[config.mk]
export PLATFORM = asap7
export DESIGN_NAME = mem_arbiter
export DESIGN_NICKNAME = d
export VERILOG_FILES = /design/src/rtl/mem_arbiter.sv
export SDC_FILE = /design/constraint.sdc
export NUM_CORES = 1
export LEC_CHECK = 0
export BUFFER_PORTS_ARGS = -buffer_cell BUFx4_ASAP7_75t_R
export CELL_PAD_IN_SITES_DETAIL_PLACEMENT = 1
export CELL_PAD_IN_SITES_GLOBAL_PLACEMENT = 2
export CORE_AREA = 1 1 17.6 17.8
export CORNER = TC
export DETAILED_ROUTE_END_ITERATION = 10
export DIE_AREA = 0 0 18.6 18.8
export PLACE_DENSITY_LB_ADDON = 0.1
export SYNTH_ARGS = -nofsm -noshare
export SYNTH_HDL_FRONTEND = slang
export SYNTH_SLANG_ARGS = --single-unit
export TNS_END_PERCENT = 20
[constraint.sdc]
# times in ps, capacitances in fF
create_clock -name clk -period 750 [get_ports clk]
set_input_delay 150 -clock clk [delete_from_list [all_inputs] [get_ports clk]]
set_output_delay 150 -clock clk [all_outputs]
set_load 1 [all_outputs]
[src/rtl/mem_arbiter.sv]
// mem_arbiter: N-master round-robin arbiter in front of a single memory slave port.
// Each master uses the mem_read/mem_write/ok handshake. One winner is picked per
// transaction, its request fields are registered onto the slave port, and the
// completion pulse is returned only to that master.
//
// Optional build macro:
//   ARB_FIXED_PRIO_EN - master 0 always wins when requesting; the others share
//                       round-robin and only their grants move the pointer.
//
// Ports:
//   clk, rst            clock, synchronous active-high reset
//   m_addr/m_wdata      packed per-master address / write data (master i at [i*W +: W])
//   m_width             packed per-master access width (0 byte, 1 half, 2 word)
//   m_read/m_write      per-master request strobes (both high = write)
//   m_rdata             read data, valid while the master's m_ok bit is high
//   m_ok                one-hot single-cycle completion pulse
//   s_addr/s_wdata/s_width/s_read/s_write   registered slave request
//   s_rdata/s_ok        slave response
//   grant_id            current or last granted master
//   busy                transaction in progress (REQ or RESP)
module mem_arbiter #(
  parameter int unsigned NUM_MASTERS = 3,
  parameter int unsigned ADDR_W      = 32,
  parameter int unsigned DATA_W      = 32,
  parameter int unsigned GID_W       = $clog2(NUM_MASTERS)
) (
  input  logic                          clk,
  input  logic                          rst,
  input  logic [NUM_MASTERS*ADDR_W-1:0] m_addr,
  input  logic [NUM_MASTERS*DATA_W-1:0] m_wdata,
  input  logic [NUM_MASTERS*2-1:0]      m_width,
  input  logic [NUM_MASTERS-1:0]        m_read,
  input  logic [NUM_MASTERS-1:0]        m_write,
  output logic [DATA_W-1:0]             m_rdata,
  output logic [NUM_MASTERS-1:0]        m_ok,
  output logic [ADDR_W-1:0]             s_addr,
  output logic [DATA_W-1:0]             s_wdata,
  output logic [1:0]                    s_width,
  output logic                          s_read,
  output logic                          s_write,
  input  logic [DATA_W-1:0]             s_rdata,
  input  logic                          s_ok,
  output logic [GID_W-1:0]              grant_id,
  output logic                          busy
);

  typedef enum logic [1:0] {
    ST_IDLE,
    ST_REQ,
    ST_RESP
  } state_e;

  state_e                   state_q, state_d;
  logic [GID_W-1:0]         last_q, last_d;
  logic [GID_W-1:0]         grant_q, grant_d;
  logic [NUM_MASTERS-1:0]   m_ok_q, m_ok_d;
  logic [DATA_W-1:0]        m_rdata_q, m_rdata_d;
  logic [ADDR_W-1:0]        s_addr_q, s_addr_d;
  logic [DATA_W-1:0]        s_wdata_q, s_wdata_d;
  logic [1:0]               s_width_q, s_width_d;
  logic                     s_read_q, s_read_d;
  logic                     s_write_q, s_write_d;
  logic                     busy_q, busy_d;

  logic [ADDR_W-1:0]        addr_a  [NUM_MASTERS];
  logic [DATA_W-1:0]        wdata_a [NUM_MASTERS];
  logic [1:0]               width_a [NUM_MASTERS];

  logic [NUM_MASTERS-1:0]   req;
  logic [NUM_MASTERS-1:0]   rr_req;
  logic                     win_found;
  logic [GID_W-1:0]         win_id;
  logic                     upd_last;

  always_comb begin
    for (int unsigned i = 0; i < NUM_MASTERS; i++) begin
      addr_a[i]  = m_addr[i*ADDR_W +: ADDR_W];
      wdata_a[i] = m_wdata[i*DATA_W +: DATA_W];
      width_a[i] = m_width[i*2 +: 2];
    end
  end

  // Winner selection: scan from last+1 with wrap, first requester wins.
  always_comb begin
    int unsigned      idx;
    logic [GID_W-1:0] cand;
    req       = m_read | m_write;
    rr_req    = req;
`ifdef ARB_FIXED_PRIO_EN
    rr_req[0] = 1'b0;
`endif
    win_found = 1'b0;
    win_id    = '0;
    idx       = 0;
    cand      = '0;
    for (int unsigned k = 1; k <= NUM_MASTERS; k++) begin
      idx = 32'(last_q) + k;
      if (idx >= NUM_MASTERS) idx = idx - NUM_MASTERS;
      cand = GID_W'(idx);
      if (!win_found && rr_req[cand]) begin
        win_found = 1'b1;
        win_id    = cand;
      end
    end
    upd_last = 1'b1;
`ifdef ARB_FIXED_PRIO_EN
    // Master 0 overrides the rotation and leaves the pointer untouched.
    if (req[0]) begin
      win_found = 1'b1;
      win_id    = '0;
      upd_last  = 1'b0;
    end
`endif
  end

  always_comb begin
    state_d   = state_q;
    last_d    = last_q;
    grant_d   = grant_q;
    m_ok_d    = '0;
    m_rdata_d = m_rdata_q;
    s_addr_d  = s_addr_q;
    s_wdata_d = s_wdata_q;
    s_width_d = s_width_q;
    s_read_d  = s_read_q;
    s_write_d = s_write_q;
    busy_d    = busy_q;
    unique case (state_q)
      ST_IDLE: begin
        if (win_found) begin
          s_addr_d  = addr_a[win_id];
          s_wdata_d = wdata_a[win_id];
          s_width_d = width_a[win_id];
          s_write_d = m_write[win_id];
          s_read_d  = ~m_write[win_id];
          grant_d   = win_id;
          if (upd_last) last_d = win_id;
          busy_d    = 1'b1;
          state_d   = ST_REQ;
        end
      end
      ST_REQ: begin
        if (s_ok) begin
          if (s_read_q) m_rdata_d = s_rdata;
          s_read_d        = 1'b0;
          s_write_d       = 1'b0;
          m_ok_d[grant_q] = 1'b1;
          state_d         = ST_RESP;
        end
      end
      ST_RESP: begin
        busy_d  = 1'b0;
        state_d = ST_IDLE;
      end
      default: begin
        state_d = ST_IDLE;
      end
    endcase
  end

  always_ff @(posedge clk) begin
    if (rst) begin
      state_q   <= ST_IDLE;
      last_q    <= GID_W'(NUM_MASTERS - 1);
      grant_q   <= '0;
      m_ok_q    <= '0;
      m_rdata_q <= '0;
      s_addr_q  <= '0;
      s_wdata_q <= '0;
      s_width_q <= '0;
      s_read_q  <= 1'b0;
      s_write_q <= 1'b0;
      busy_q    <= 1'b0;
    end else begin
      state_q   <= state_d;
      last_q    <= last_d;
      grant_q   <= grant_d;
      m_ok_q    <= m_ok_d;
      m_rdata_q <= m_rdata_d;
      s_addr_q  <= s_addr_d;
      s_wdata_q <= s_wdata_d;
      s_width_q <= s_width_d;
      s_read_q  <= s_read_d;
      s_write_q <= s_write_d;
      busy_q    <= busy_d;
    end
  end

  assign m_ok     = m_ok_q;
  assign m_rdata  = m_rdata_q;
  assign s_addr   = s_addr_q;
  assign s_wdata  = s_wdata_q;
  assign s_width  = s_width_q;
  assign s_read   = s_read_q;
  assign s_write  = s_write_q;
  assign grant_id = grant_q;
  assign busy     = busy_q;

endmodule

==> insert_results.sql, run 1 <==
INSERT INTO impl_metrics (metric_group, metric, value, unit) VALUES
('clocking', 'ctsRootBufferMaster', 'BUFx4', ''),
('floorplan', 'floorplan.core_area', '272', 'µm²'),
('floorplan', 'die-height', '18.8', 'µm'),
('critical_path', 'r2r_start', 'last_q[1]$_SDFFE_PP1P_', ''),
('sta', 'max_freq', '2100', 'MHz'),
('pwr', 'power.density', '4300', 'nW/µm²'),
('clocking', 'tritoncts_clock_tree', 'built', ''),
('sta', 'slew_at_the_pin_closest_to_its_max_slew_limit', '293', 'ps'),
('sta', 'setup-tns-final', '0', 'ps'),
('grt', 'grt_util_m4', '5.95', '%'),
('placed_design', 'detailed_place_hpwl', '2020', 'µm'),
('flow_run', 'maxCapViolations', '0', ''),
('critical_path', 'capturing_point_of_the_worst_reg2reg_path', 's_addr[26]$_SDFFE_PP0P_', ''),
('yosys', 'synth-seq-cells', '109', ''),
('status', 'outcome', 'complete, no violations', ''),
('worst_hold_path', 'holdCritPathClass', 'flop to flop', ''),
('yosys', 'synthesis.yosys.warnings', '1', ''),
('layout', 'drive_above_1_share', '54.1', '%'),
('detailed_routing', 'vias', '7053', ''),
('yosys', 'ys_seq_area_share', '42.0', '%'),
('sta', 'timing.final.crit_period', '476', 'ps'),
('clocking', 'holdBufCountCts', '0', ''),
('critical_path', 'timing.critical_path.arrival', '529', 'ps'),
('layout', 'antenna_cells', '0', ''),
('grt', 'first_global_vias', '7064', ''),
('yosys', 'synth_top_cells_by_area', 'DFFHQNx1 42%, AO222x2 15%, AO21x1 12%', ''),
('critical_path', 'reg2reg_slack', '341', 'ps'),
('grt', 'grt_busiest_layer', 'M2', ''),
('clocking', 'number_of_buffers_inserted_during_clock_tree_synthesis', '9', ''),
('grt', 'maximum_number_of_pins_on_one_net_before_global_route_repair', '70', ''),
('critical_path', 'crit_path_max_fanout', '67', ''),
('floorplan', 'pin_count', '345', ''),
('sta', 'setup_viol', '0', ''),
('sta', 'max_slew_margin', '8.31', '%'),
('placed_design', 'port-buffer-count', '344', ''),
('yosys', 'synth_area_leader_cell', 'DFFHQNx1', ''),
('pwr', 'leakage', '111', 'nW'),
('grt', 'globalRouteTotalUtil', '8.80', '%'),
('sta', 'period_share', '63.5', '%'),
('grt', 'm2_track_demand_over_resource', '17.7', '%'),
('placed_design', 'pre_cts_ws', '213', 'ps'),
('yosys', 'synth_area', '75.8', 'µm²'),
('detailed_routing', 'detailedRoute.firstPassIterationCount', '3', ''),
('yosys', 'synth.net_count', '822', ''),
('pwr', 'max-vdd-ir-drop', '1.34', 'mV'),
('clocking', 'cts_buffer_depth', '2', ''),
('floorplan', 'initial_utilization', '27.8', '%'),
('grt', 'global_route.usage.m3', '15.9', '%'),
('layout', 'final_nets', '1123', ''),
('yosys', 'synthArstFlopShare', '0', '%'),
('yosys', 'gate_count_after_technology_mapping', '583', ''),
('clocking', 'post_cts_resize_count', '0', ''),
('sta', 'final-max-slew-violation-count', '0', ''),
('clocking', 'number_of_clock_sinks', '109', ''),
('clocking', 'clk-insertion-delay-late', '69', 'ps'),
('yosys', 'syn_avg_cell_area', '0.130', 'µm²'),
('sta', 'post_route_skew', '5.15', 'ps'),
('clocking', 'post-cts-setup-buffer-count', '0', ''),
('detailed_routing', 'detail-route-antenna-nets', '0', ''),
('sta', 'timing_hold_violations_final', '0', ''),
('grt', 'global_route_wire_length_before_repair', '3830', 'µm'),
('critical_path', 'worst_r2r_path_depth', '5', ''),
('detailed_routing', 'drt_wl_total', '2630', 'µm'),
('critical_path', 'timing.critical_path.required', '803', 'ps'),
('sta', 'rsz0062_at_grt', 'no', ''),
('yosys', 'ys_types', '27', ''),
('floorplan', 'num_rows', '61', ''),
('sta', 'worst_slack', '274', 'ps'),
('yosys', 'postSynth.topFlopCell', 'DFFHQNx1', ''),
('detailed_routing', 'wl_per_cell', '2.60', 'µm'),
('critical_path', 'path_class', 'input pin to flop', '');
## report_power, final
| part | internal [mW] | switching (mW) |
|---|---|---|
| combinational | 0.107 | 0.0714 |
| sequential | 0.203 | 0.00649 |
| clock | 0.0291 | 0.0643 |
| total | 0.339 | 0.142 |
## cells in the final DEF (no fill, tap or decap), types with 3 or more instances in the layout
cell,synthesis,routed
AND2x2,3,3
AND3x1,72,72
AO21x1,102,102
AO222x2,67,67
BUFx3,3,3
BUFx4,0,353
DFFHQNx1,109,109
INVx1,111,111
NAND2x1,3,3
OA211x2,34,34
OA21x2,5,5
OAI21x1,3,3
## critical path: stages
cell and delay (ps):
BUFx4 23, INVx1 100, AND3x2 146, AO222x2 63
## stage by stage
| stage | hold WS, ps | area, µm² | instances | power, mW | utilization (%) |
|---|---|---|---|---|---|
| 3_5_place_dp | 59.6 | 110 | 995 | 0.398 | 40.4 |
| 6_report | 55.3 | 112 | 1011 | 0.482 | 41.2 |
| 3_3_place_gp | 58.4 | 110 | 995 | 0.396 | 40.4 |
| 5_1_grt | 59.8 | 112 | 1011 | 0.499 | 41.2 |
| 4_1_cts | 55.4 | 112 | 1011 | 0.486 | 41.2 |
| 2_1_floorplan | 56.3 | 75.8 | 583 | 0.323 | - |
## registers in the layout, summed over array words and instances (netlist names)
name,flops
state_q,2
s_addr,32
busy,1
m_rdata,32
last_q,2
s_wdata,32
grant_id,1
m_ok,3
s_width,2
s_write,1
s_read,1
## cell type report
cell class / count / area [µm²]
well taps: 122 / 3.56
inverters: 112 / 4.91
clock inverters: 6 / 1.11
multi-input cells: 305 / 34.4
repair buffers: 347 / 35.4
fillers: 1745 / 160
flip-flops and latches: 109 / 31.8
clock buffers: 10 / 0.991
## metal layers
layer / vias to the layer above / wire, µm
M2: 3591 / 928
M1: 2719 / -
M4: 203 / 381
M5: 0 / 232
M3: 540 / 1090
M6: 0 / 0
M7: - / 0
## logic make-up after synthesis
group                  after synthesis  share of synthesized area [%]
AND/OR/NAND/NOR                     89                           10.8
flip-flops                         109                           42.0
buffers and inverters              169                           12.7
AO/OA/AOI/OAI                      216                           34.6
## how the worst min path moves through the flow
stage / from / slack, ps / to / cells after the start
floorplan: grant_id[1]$_SDFFE_PP0P_ / 56 / m_ok[0]$_SDFF_PP0_ / 1
global placement: grant_id[1]$_SDFFE_PP0P_ / 58 / m_ok[1]$_SDFF_PP0_ / 1
detailed placement: grant_id[1]$_SDFFE_PP0P_ / 60 / m_ok[1]$_SDFF_PP0_ / 1
CTS: grant_id[1]$_SDFFE_PP0P_ / 55 / m_ok[1]$_SDFF_PP0_ / 1
global route: grant_id[1]$_SDFFE_PP0P_ / 60 / m_ok[0]$_SDFF_PP0_ / 1
finish: grant_id[1]$_SDFFE_PP0P_ / 55 / m_ok[1]$_SDFF_PP0_ / 1
Power figures use the tool's default switching activity.
==> run 2, diff against run 1 <==
--- a/config.mk
+++ b/config.mk
@@ -8,10 +8,10 @@
 export BUFFER_PORTS_ARGS = -buffer_cell BUFx4_ASAP7_75t_R
 export CELL_PAD_IN_SITES_DETAIL_PLACEMENT = 1
 export CELL_PAD_IN_SITES_GLOBAL_PLACEMENT = 2
-export CORE_AREA = 1 1 17.6 17.8
+export CORE_AREA = 1 1 18.2 18.4
 export CORNER = TC
 export DETAILED_ROUTE_END_ITERATION = 10
-export DIE_AREA = 0 0 18.6 18.8
+export DIE_AREA = 0 0 19.2 19.4
 export PLACE_DENSITY_LB_ADDON = 0.1
 export SYNTH_ARGS = -nofsm -noshare
 export SYNTH_HDL_FRONTEND = slang
==> constraint.sdc (replaced) <==
# times in ps, capacitances in fF
create_clock -name clk -period 480 [get_ports clk]
set_input_delay 96 -clock clk [delete_from_list [all_inputs] [get_ports clk]]
set_output_delay 96 -clock clk [all_outputs]
set_load 1 [all_outputs]
==> insert_results.sql, run 2 (synthesis results as in run 1) <==
INSERT INTO impl_metrics (metric_group, metric, value, unit) VALUES
('layout', 'fill_cells', '1787', ''),
('sta', 'timing.hold.ws', '52.0', 'ps'),
('sta', 'timing_hold_violations_final', '0', ''),
('clocking', 'post-cts-setup-buffer-count', '0', ''),
('layout', 'final_nets', '1133', ''),
('clocking', 'number_of_buffers_inserted_during_clock_tree_synthesis', '9', ''),
('detailed_routing', 'detail_route.iter0.violations', '164', ''),
('floorplan', 'die-height', '19.4', 'µm'),
('grt', 'maximum_number_of_pins_on_one_net_before_global_route_repair', '68', ''),
('placed_design', 'detailed_place_hpwl', '2060', 'µm'),
('detailed_routing', 'm2Wirelength', '920', 'µm'),
('sta', 'rsz0062_at_grt', 'no', ''),
('layout', 'utilization', '38.4', '%'),
('detailed_routing', 'detailedRoute.firstPassIterationCount', '4', ''),
('detailed_routing', 'detail-route-antenna-nets', '0', ''),
('clocking', 'ctsRootBufferMaster', 'BUFx4', ''),
('grt', 'first_global_vias', '7196', ''),
('flow_run', 'maxCapViolations', '0', ''),
('floorplan', 'fp.dieW', '19.2', 'µm'),
('pwr', 'leakage', '113', 'nW'),
('critical_path', 'timing.critical_path.arrival', '412', 'ps'),
('critical_path', 'reg2reg_slack', '127', 'ps'),
('sta', 'period_share', '73.5', '%'),
('critical_path', 'timing.critical_path.buf_inv', '1', ''),
('grt', 'grt-ovfl-total', '0', ''),
('status', 'outcome', 'complete, no violations', ''),
('critical_path', 'critical_path.top_delay_family', 'compound AO/OA/AOI/OAI gates', ''),
('sta', 'max_freq', '2840', 'MHz'),
('clocking', 'holdBufCountCts', '0', ''),
('sta', 'slew_at_the_pin_closest_to_its_max_slew_limit', '174', 'ps'),
('sta', 'max_slew_margin', '45.6', '%'),
('detailed_routing', 'wl_m4', '358', 'µm'),
('pwr', 'power.density', '6780', 'nW/µm²'),
('layout', 'drive_above_1_share', '54.6', '%'),
('layout', 'post-route-cell-area', '114', 'µm²'),
('worst_hold_path', 'holdCritPathClass', 'input pin to flop', ''),
('sta', 'post_route_skew', '5.17', 'ps'),
('critical_path', 'crit_path_max_fanout', '30', ''),
('clocking', 'htree_num_levels', '3', ''),
('clocking', 'clkSlewWorstSetupHoldPaths', '37', 'ps'),
('sta', 'setup_viol', '0', ''),
('floorplan', 'floorplan.core_area', '297', 'µm²'),
('detailed_routing', 'drt_wl_total', '2660', 'µm'),
('critical_path', 'crit_path_max_incr_delay', '83', 'ps'),
('clocking', 'tritoncts_clock_tree', 'built', ''),
('detailed_routing', 'wl_per_cell', '2.59', 'µm'),
('clocking', 'number_of_clock_sinks', '109', ''),
('layout', 'antenna_cells', '0', ''),
('layout', 'areaGrowthSynthToFinish', '50.2', '%'),
('floorplan', 'initial_utilization', '25.5', '%'),
('critical_path', 'timing.critical_path.from_type', 'flop', ''),
('grt', 'global_route_wire_length_before_repair', '3980', 'µm'),
('grt', 'globalRouteTotalUtil', '8.54', '%'),
('layout', 'layout.cells.most_common_list', '353 x BUFx4, 111 x INVx1, 109 x DFFHQNx1', ''),
('sta', 'final-max-slew-violation-count', '0', ''),
('detailed_routing', 'route.detailed.vias_per_inst', '6.87', ''),
('layout', 'layout_commonest_cell', 'BUFx4', ''),
('critical_path', 'crit_path_end_kind', 'flop', ''),
('critical_path', 'timing.critical_path.required', '539', 'ps'),
('pwr', 'max-vdd-ir-drop', '1.21', 'mV'),
('sta', 'setup-tns-final', '0', 'ps'),
('floorplan', 'design.die.area', '372', 'µm²'),
('placed_design', 'gp_routability_congestion', '0.560', ''),
('detailed_routing', 'm3_wirelength', '1110', 'µm'),
('clocking', 'cts_buffer_depth', '2', ''),
('detailed_routing', 'drc', '0', ''),
('clocking', 'post_cts_resize_count', '0', ''),
('critical_path', 'cpMaxStageDelayCell', 'DFFHQNx1', ''),
('placed_design', 'port-buffer-count', '344', ''),
('critical_path', 'crit_chain', 'OA22x2, OA21x2, AND2x4, AND3x2, BUFx6f, AO222x2', ''),
('critical_path', 'path_class', 'flop to flop', ''),
('detailed_routing', 'vias', '7054', ''),
('sta', 'timing.final.crit_period', '353', 'ps'),
('placed_design', 'placedInstanceArea', '111', 'µm²'),
('clocking', 'clk-insertion-delay-late', '70', 'ps'),
('floorplan', 'pin_count', '345', ''),
('floorplan', 'num_rows', '64', '');
## run 2: layer usage
| layer | part of all wire (%) | GRT usage (%) | vias up |
|---|---|---|---|
| M4 | 13 | 5.52 | 238 |
| M3 | 42 | 15.2 | 508 |
| M2 | 35 | 16.4 | 3569 |
| M7 | 0 | 0 | - |
| M1 | - | - | 2739 |
| M6 | 0 | 0 | 0 |
| M5 | 10 | 5.29 | 0 |
## run 2: final timing paths
path | start | endpoint | cells after the start
worst max-delay path | last_q[1]$_SDFFE_PP1P_ | s_wdata[6]$_SDFFE_PP0P_ | 6
worst max register to register | last_q[1]$_SDFFE_PP1P_ | s_wdata[6]$_SDFFE_PP0P_ | 6
worst min register to register | grant_id[1]$_SDFFE_PP0P_ | m_ok[0]$_SDFF_PP0_ | 1
worst min-delay path | m_wdata[91] | s_wdata[27]$_SDFFE_PP0P_ | 2
## run 2: through the flow
| stage | total power, mW | cells | setup slack (ps) |
|---|---|---|---|
| floorplan | 0.504 | 583 | 166 |
| global placement | 0.621 | 1011 | 86.3 |
| detailed placement | 0.623 | 1011 | 83.8 |
| CTS | 0.782 | 1027 | 127 |
| global route | 0.801 | 1027 | 113 |
| finish | 0.772 | 1027 | 127 |
## run 2: report_power, final
part	switching, mW	internal, mW
Clock	0.110	0.0547
Sequential	0.0101	0.317
Combinational	0.111	0.169
Total	0.231	0.541
## run 2: final cells by class
| type | count | area (µm²) | share of cell area (%) |
|---|---|---|---|
| tap | 128 | 3.73 | 3.28 |
| multi-input combinational | 305 | 34.4 | 30.2 |
| clock buffer | 10 | 1.12 | 0.987 |
| clock inverter | 6 | 1.40 | 1.23 |
| timing repair buffer | 357 | 36.5 | 32.1 |
| sequential | 109 | 31.8 | 27.9 |
| inverter | 112 | 4.91 | 4.32 |
==> run 3, diff against run 2 <==
--- a/config.mk
+++ b/config.mk
@@ -5,13 +5,14 @@
 export SDC_FILE = /design/constraint.sdc
 export NUM_CORES = 1
 export LEC_CHECK = 0
+export ABC_AREA = 1
 export BUFFER_PORTS_ARGS = -buffer_cell BUFx4_ASAP7_75t_R
 export CELL_PAD_IN_SITES_DETAIL_PLACEMENT = 1
 export CELL_PAD_IN_SITES_GLOBAL_PLACEMENT = 2
-export CORE_AREA = 1 1 18.2 18.4
+export CORE_AREA = 1 1 20.2 20.4
 export CORNER = TC
 export DETAILED_ROUTE_END_ITERATION = 10
-export DIE_AREA = 0 0 19.2 19.4
+export DIE_AREA = 0 0 21.2 21.4
 export PLACE_DENSITY_LB_ADDON = 0.1
 export SYNTH_ARGS = -nofsm -noshare
 export SYNTH_HDL_FRONTEND = slang
==> constraint.sdc (replaced) <==
# times in ps, capacitances in fF
create_clock -name clk -period 310 [get_ports clk]
set_input_delay 62 -clock clk [delete_from_list [all_inputs] [get_ports clk]]
set_output_delay 62 -clock clk [all_outputs]
set_load 1 [all_outputs]
==> insert_results.sql, run 3 <==
INSERT INTO impl_metrics (metric_group, metric, value, unit) VALUES
('status', 'outcome', 'complete, but fails checks', ''),
('status', 'violated_checks', 'negative setup slack', ''),
('yosys', 'gate_count_after_technology_mapping', '751', ''),
('critical_path', 'capturing_point_of_the_worst_reg2reg_path', 's_addr[4]$_SDFFE_PP0P_', ''),
('placed_design', 'port-buffer-count', '344', ''),
('sta', 'period_share', '110', '%'),
('layout', 'antenna_cells', '0', ''),
('layout', 'drive_above_1_share', '45.0', '%'),
('pwr', 'leakage', '139', 'nW'),
('pwr', 'power.density', '22300', 'nW/µm²'),
('critical_path', 'cpMaxStageDelayCell', 'DFFHQNx2', ''),
('critical_path', 'worst_r2r_path_depth', '12', ''),
('floorplan', 'initial_utilization', '25.8', '%'),
('yosys', 'synth.net_count', '990', ''),
('sta', 'timing_hold_violations_final', '0', ''),
('worst_hold_path', 'worst_hold_startpoint', 'm_wdata[72]', ''),
('yosys', 'syn_avg_cell_area', '0.126', 'µm²'),
('pwr', 'max-vdd-ir-drop', '7.55', 'mV'),
('yosys', 'synthMostInstantiatedCell', 'INVx1', ''),
('critical_path', 'r2r_start', 'last_q[1]$_SDFFE_PP1P_', ''),
('floorplan', 'floorplan.core_area', '367', 'µm²'),
('sta', 'rsz0062_at_grt', 'yes', ''),
('critical_path', 'timing.critical_path.from_type', 'flop', ''),
('clocking', 'htree_num_levels', '3', ''),
('yosys', 'ys_types', '27', ''),
('sta', 'setup-tns-final', '-1852', 'ps'),
('worst_hold_path', 'holdCritPathClass', 'input pin to flop', ''),
('yosys', 'synth-seq-cells', '109', ''),
('detailed_routing', 'route.detailed.vias_per_inst', '6.70', ''),
('yosys', 'leading_cell_types_by_count_after_synthesis', '114 x INVx1, 109 x DFFHQNx1, 70 x AOI21x1', ''),
('critical_path', 'crit_path_max_fanout', '16', ''),
('flow_run', 'maxCapViolations', '0', ''),
('detailed_routing', 'detail_route.iter0.violations', '145', ''),
('floorplan', 'design.die.area', '454', 'µm²'),
('clocking', 'ctsRootBufferMaster', 'BUFx4', ''),
('sta', 'setup_viol', '69', ''),
('yosys', 'synth_top_cells_by_area', 'DFFHQNx1 34%, NAND3x1 12%, AOI22x1 10%', ''),
('critical_path', 'timing.critical_path.required', '376', 'ps'),
('pwr', 'p_total', '3.18', 'mW'),
('critical_path', 'timing.critical_path.buf_inv', '4', ''),
('clocking', 'cts_buffer_depth', '2', ''),
('sta', 'post_route_skew', '5.69', 'ps'),
('grt', 'globalRouteTotalUtil', '9.00', '%'),
('sta', 'timing.final.crit_period', '341', 'ps'),
('yosys', 'postSynth.topFlopCell', 'DFFHQNx1', ''),
('grt', 'grt-ovfl-total', '0', ''),
('yosys', 'synthesis.yosys.warnings', '1', ''),
('floorplan', 'pin_count', '345', ''),
('layout', 'areaGrowthSynthToFinish', '50.7', '%'),
('sta', 'worst_slack', '-31.4', 'ps'),
('placed_design', 'detailed_place_hpwl', '2530', 'µm'),
('sta', 'final-max-slew-violation-count', '0', ''),
('layout', 'final_nets', '1353', ''),
('critical_path', 'path_class', 'flop to flop', ''),
('clocking', 'tritoncts_clock_tree', 'built', ''),
('sta', 'max_freq', '2930', 'MHz'),
('detailed_routing', 'm3_wirelength', '1450', 'µm'),
('worst_hold_path', 'worstHoldEndpoint', 's_wdata[8]$_SDFFE_PP0P_', ''),
('critical_path', 'crit_chain', 'INVx2, NAND2x2, BUFx3, OAI22x1, NOR2x2, NAND2x2, OAI21x1, BUFx3, BUFx12f, OR3x1, NAND3x1, AOI21x1', ''),
('yosys', 'synth_area', '94.8', 'µm²'),
('critical_path', 'crit_path_end_kind', 'flop', ''),
('detailed_routing', 'detail-route-antenna-nets', '0', ''),
('clocking', 'number_of_clock_sinks', '109', ''),
('critical_path', 'crit_path_max_incr_delay', '81', 'ps'),
('detailed_routing', 'drc', '0', ''),
('grt', 'first_global_vias', '8261', ''),
('detailed_routing', 'detailedRoute.firstPassIterationCount', '4', ''),
('clocking', 'number_of_buffers_inserted_during_clock_tree_synthesis', '9', ''),
('floorplan', 'fp.dieW', '21.2', 'µm'),
('detailed_routing', 'wl_m4', '381', 'µm'),
('sta', 'max_slew_margin', '46.0', '%'),
('detailed_routing', 'vias', '8446', ''),
('grt', 'global_route_wire_length_before_repair', '4930', 'µm'),
('critical_path', 'reg2reg_slack', '-31', 'ps'),
('critical_path', 'critical_path.top_delay_family', 'simple AND/OR/NAND/NOR gates', ''),
('yosys', 'top_area_cell_type_share_of_the_netlist_area', '33.5', '%'),
('layout', 'layout_commonest_cell', 'BUFx4', ''),
('grt', 'maximum_number_of_pins_on_one_net_before_global_route_repair', '69', ''),
('worst_hold_path', 'whs_path_depth', '3', ''),
('yosys', 'synthArstFlopShare', '0', '%'),
('yosys', 'synth_area_leader_cell', 'DFFHQNx1', ''),
('critical_path', 'timing.critical_path.arrival', '408', 'ps'),
('floorplan', 'die-height', '21.4', 'µm'),
('floorplan', 'num_rows', '71', ''),
('sta', 'slew_at_the_pin_closest_to_its_max_slew_limit', '173', 'ps'),
('yosys', 'ys_seq_area_share', '33.5', '%'),
('placed_design', 'gp_routability_congestion', '0.552', ''),
('detailed_routing', 'drt_wl_total', '3420', 'µm'),
('layout', 'layout.cells.most_common_list', '353 x BUFx4, 112 x INVx1, 108 x DFFHQNx1', ''),
('detailed_routing', 'm2Wirelength', '1300', 'µm'),
('clocking', 'clk-insertion-delay-late', '73', 'ps'),
('sta', 'timing.hold.ws', '11.4', 'ps'),
('detailed_routing', 'wl_per_cell', '2.71', 'µm'),
('clocking', 'clkSlewWorstSetupHoldPaths', '36', 'ps');
[run 3: cell types whose count changed after synthesis, moves of 3 or more]
cell,change
INVx1,+3
BUFx2,+14
OR3x1,+67
NAND3x1,+68
AND3x1,-66
NAND2x1,+35
NOR2x1,+16
AO21x1,-35
AOI21x1,+69
BUFx4f,-3
AOI22x1,+66
AO222x2,-67
[run 3: metal layers]
metal | vias up | track usage, % | share of wire [%]
M1 | 3285 | - | -
M2 | 4402 | 18.9 | 38
M3 | 521 | 15.7 | 42
M4 | 234 | 5.01 | 11
M5 | 4 | 5.07 | 8.3
M6 | 0 | 0 | 0
M7 | - | 0 | 0
[run 3: worst register-to-register path: stages, from the launching register on]
cell and delay (ps):
DFFHQNx2 81, INVx2 20, NAND2x2 15, BUFx3 23
OAI22x1 20, NOR2x2 25, NAND2x2 20, OAI21x1 15
BUFx3 26, BUFx12f 22, OR3x1 41, NAND3x1 15
AOI21x1 11
[run 3: worst max path at each step]
stage                                start                  endpoint  slack, ps  depth (start not counted)
floorplan           last_q[1]$_SDFFE_PP1P_   s_addr[20]$_SDFFE_PP0P_        -51                         13
detailed placement               m_read[0]  s_wdata[17]$_SDFFE_PP0P_        -40                         12
CTS                 last_q[1]$_SDFFE_PP1P_  s_wdata[19]$_SDFFE_PP0P_        -25                         12
global placement                 m_read[0]  s_wdata[17]$_SDFFE_PP0P_        -40                         12
global route        last_q[0]$_SDFFE_PP0P_   s_addr[30]$_SDFFE_PP0P_        -44                         14
finish              last_q[1]$_SDFFE_PP1P_    s_addr[4]$_SDFFE_PP0P_        -31                         12
[run 3: logic make-up after synthesis]
family / count (synthesis) / synth area share [%]
AO/OA/AOI/OAI: 246 / 30.2
XOR/XNOR: 1 / 0.169
buffers and inverters: 186 / 11.2
flip-flops: 109 / 33.5
AND/OR/NAND/NOR: 209 / 24.9
[run 3: report_power, final]
group	total [mW]	switching [mW]	leakage, nW	internal [mW]
clock network	0.262	0.162	2.51	0.100
logic	2.26	1.17	112	1.09
registers	0.661	0.0389	24.5	0.622
[run 3: repair_timing]
| item | CTS | global route |
|---|---|---|
| pin swaps | 15 | 10 |
| hold buffers | 0 | 0 |
| cloned | 4 | 5 |
| gates resized for setup | 26 | 19 |
| setup buffers | 7 | 5 |
| setup endpoints to repair | 70 | 70 |
[run 3: final cells by class]
| type | instances | area (µm²) |
|---|---|---|
| Timing Repair Buffer | 421 | 45.6 |
| Clock buffer | 11 | 1.47 |
| Clock inverter | 4 | 0.671 |
| Fill cell | 2229 | 225 |
| Inverter | 117 | 5.25 |
| Tap cell | 142 | 4.14 |
| Multi-Input combinational cell | 456 | 53.9 |
| Sequential cell | 109 | 31.8 |
[run 3: metrics by stage]
step                area [µm²]  instances  worst slack (ps)  utilization (%)
floorplan                 95.5        751             -50.6                -
global placement           135       1224             -39.8             36.9
detailed placement         135       1224             -39.7             36.9
CTS                        140       1250             -24.8             38.1
global route               143       1260             -44.3             38.9
finish                     143       1260             -31.4             38.9
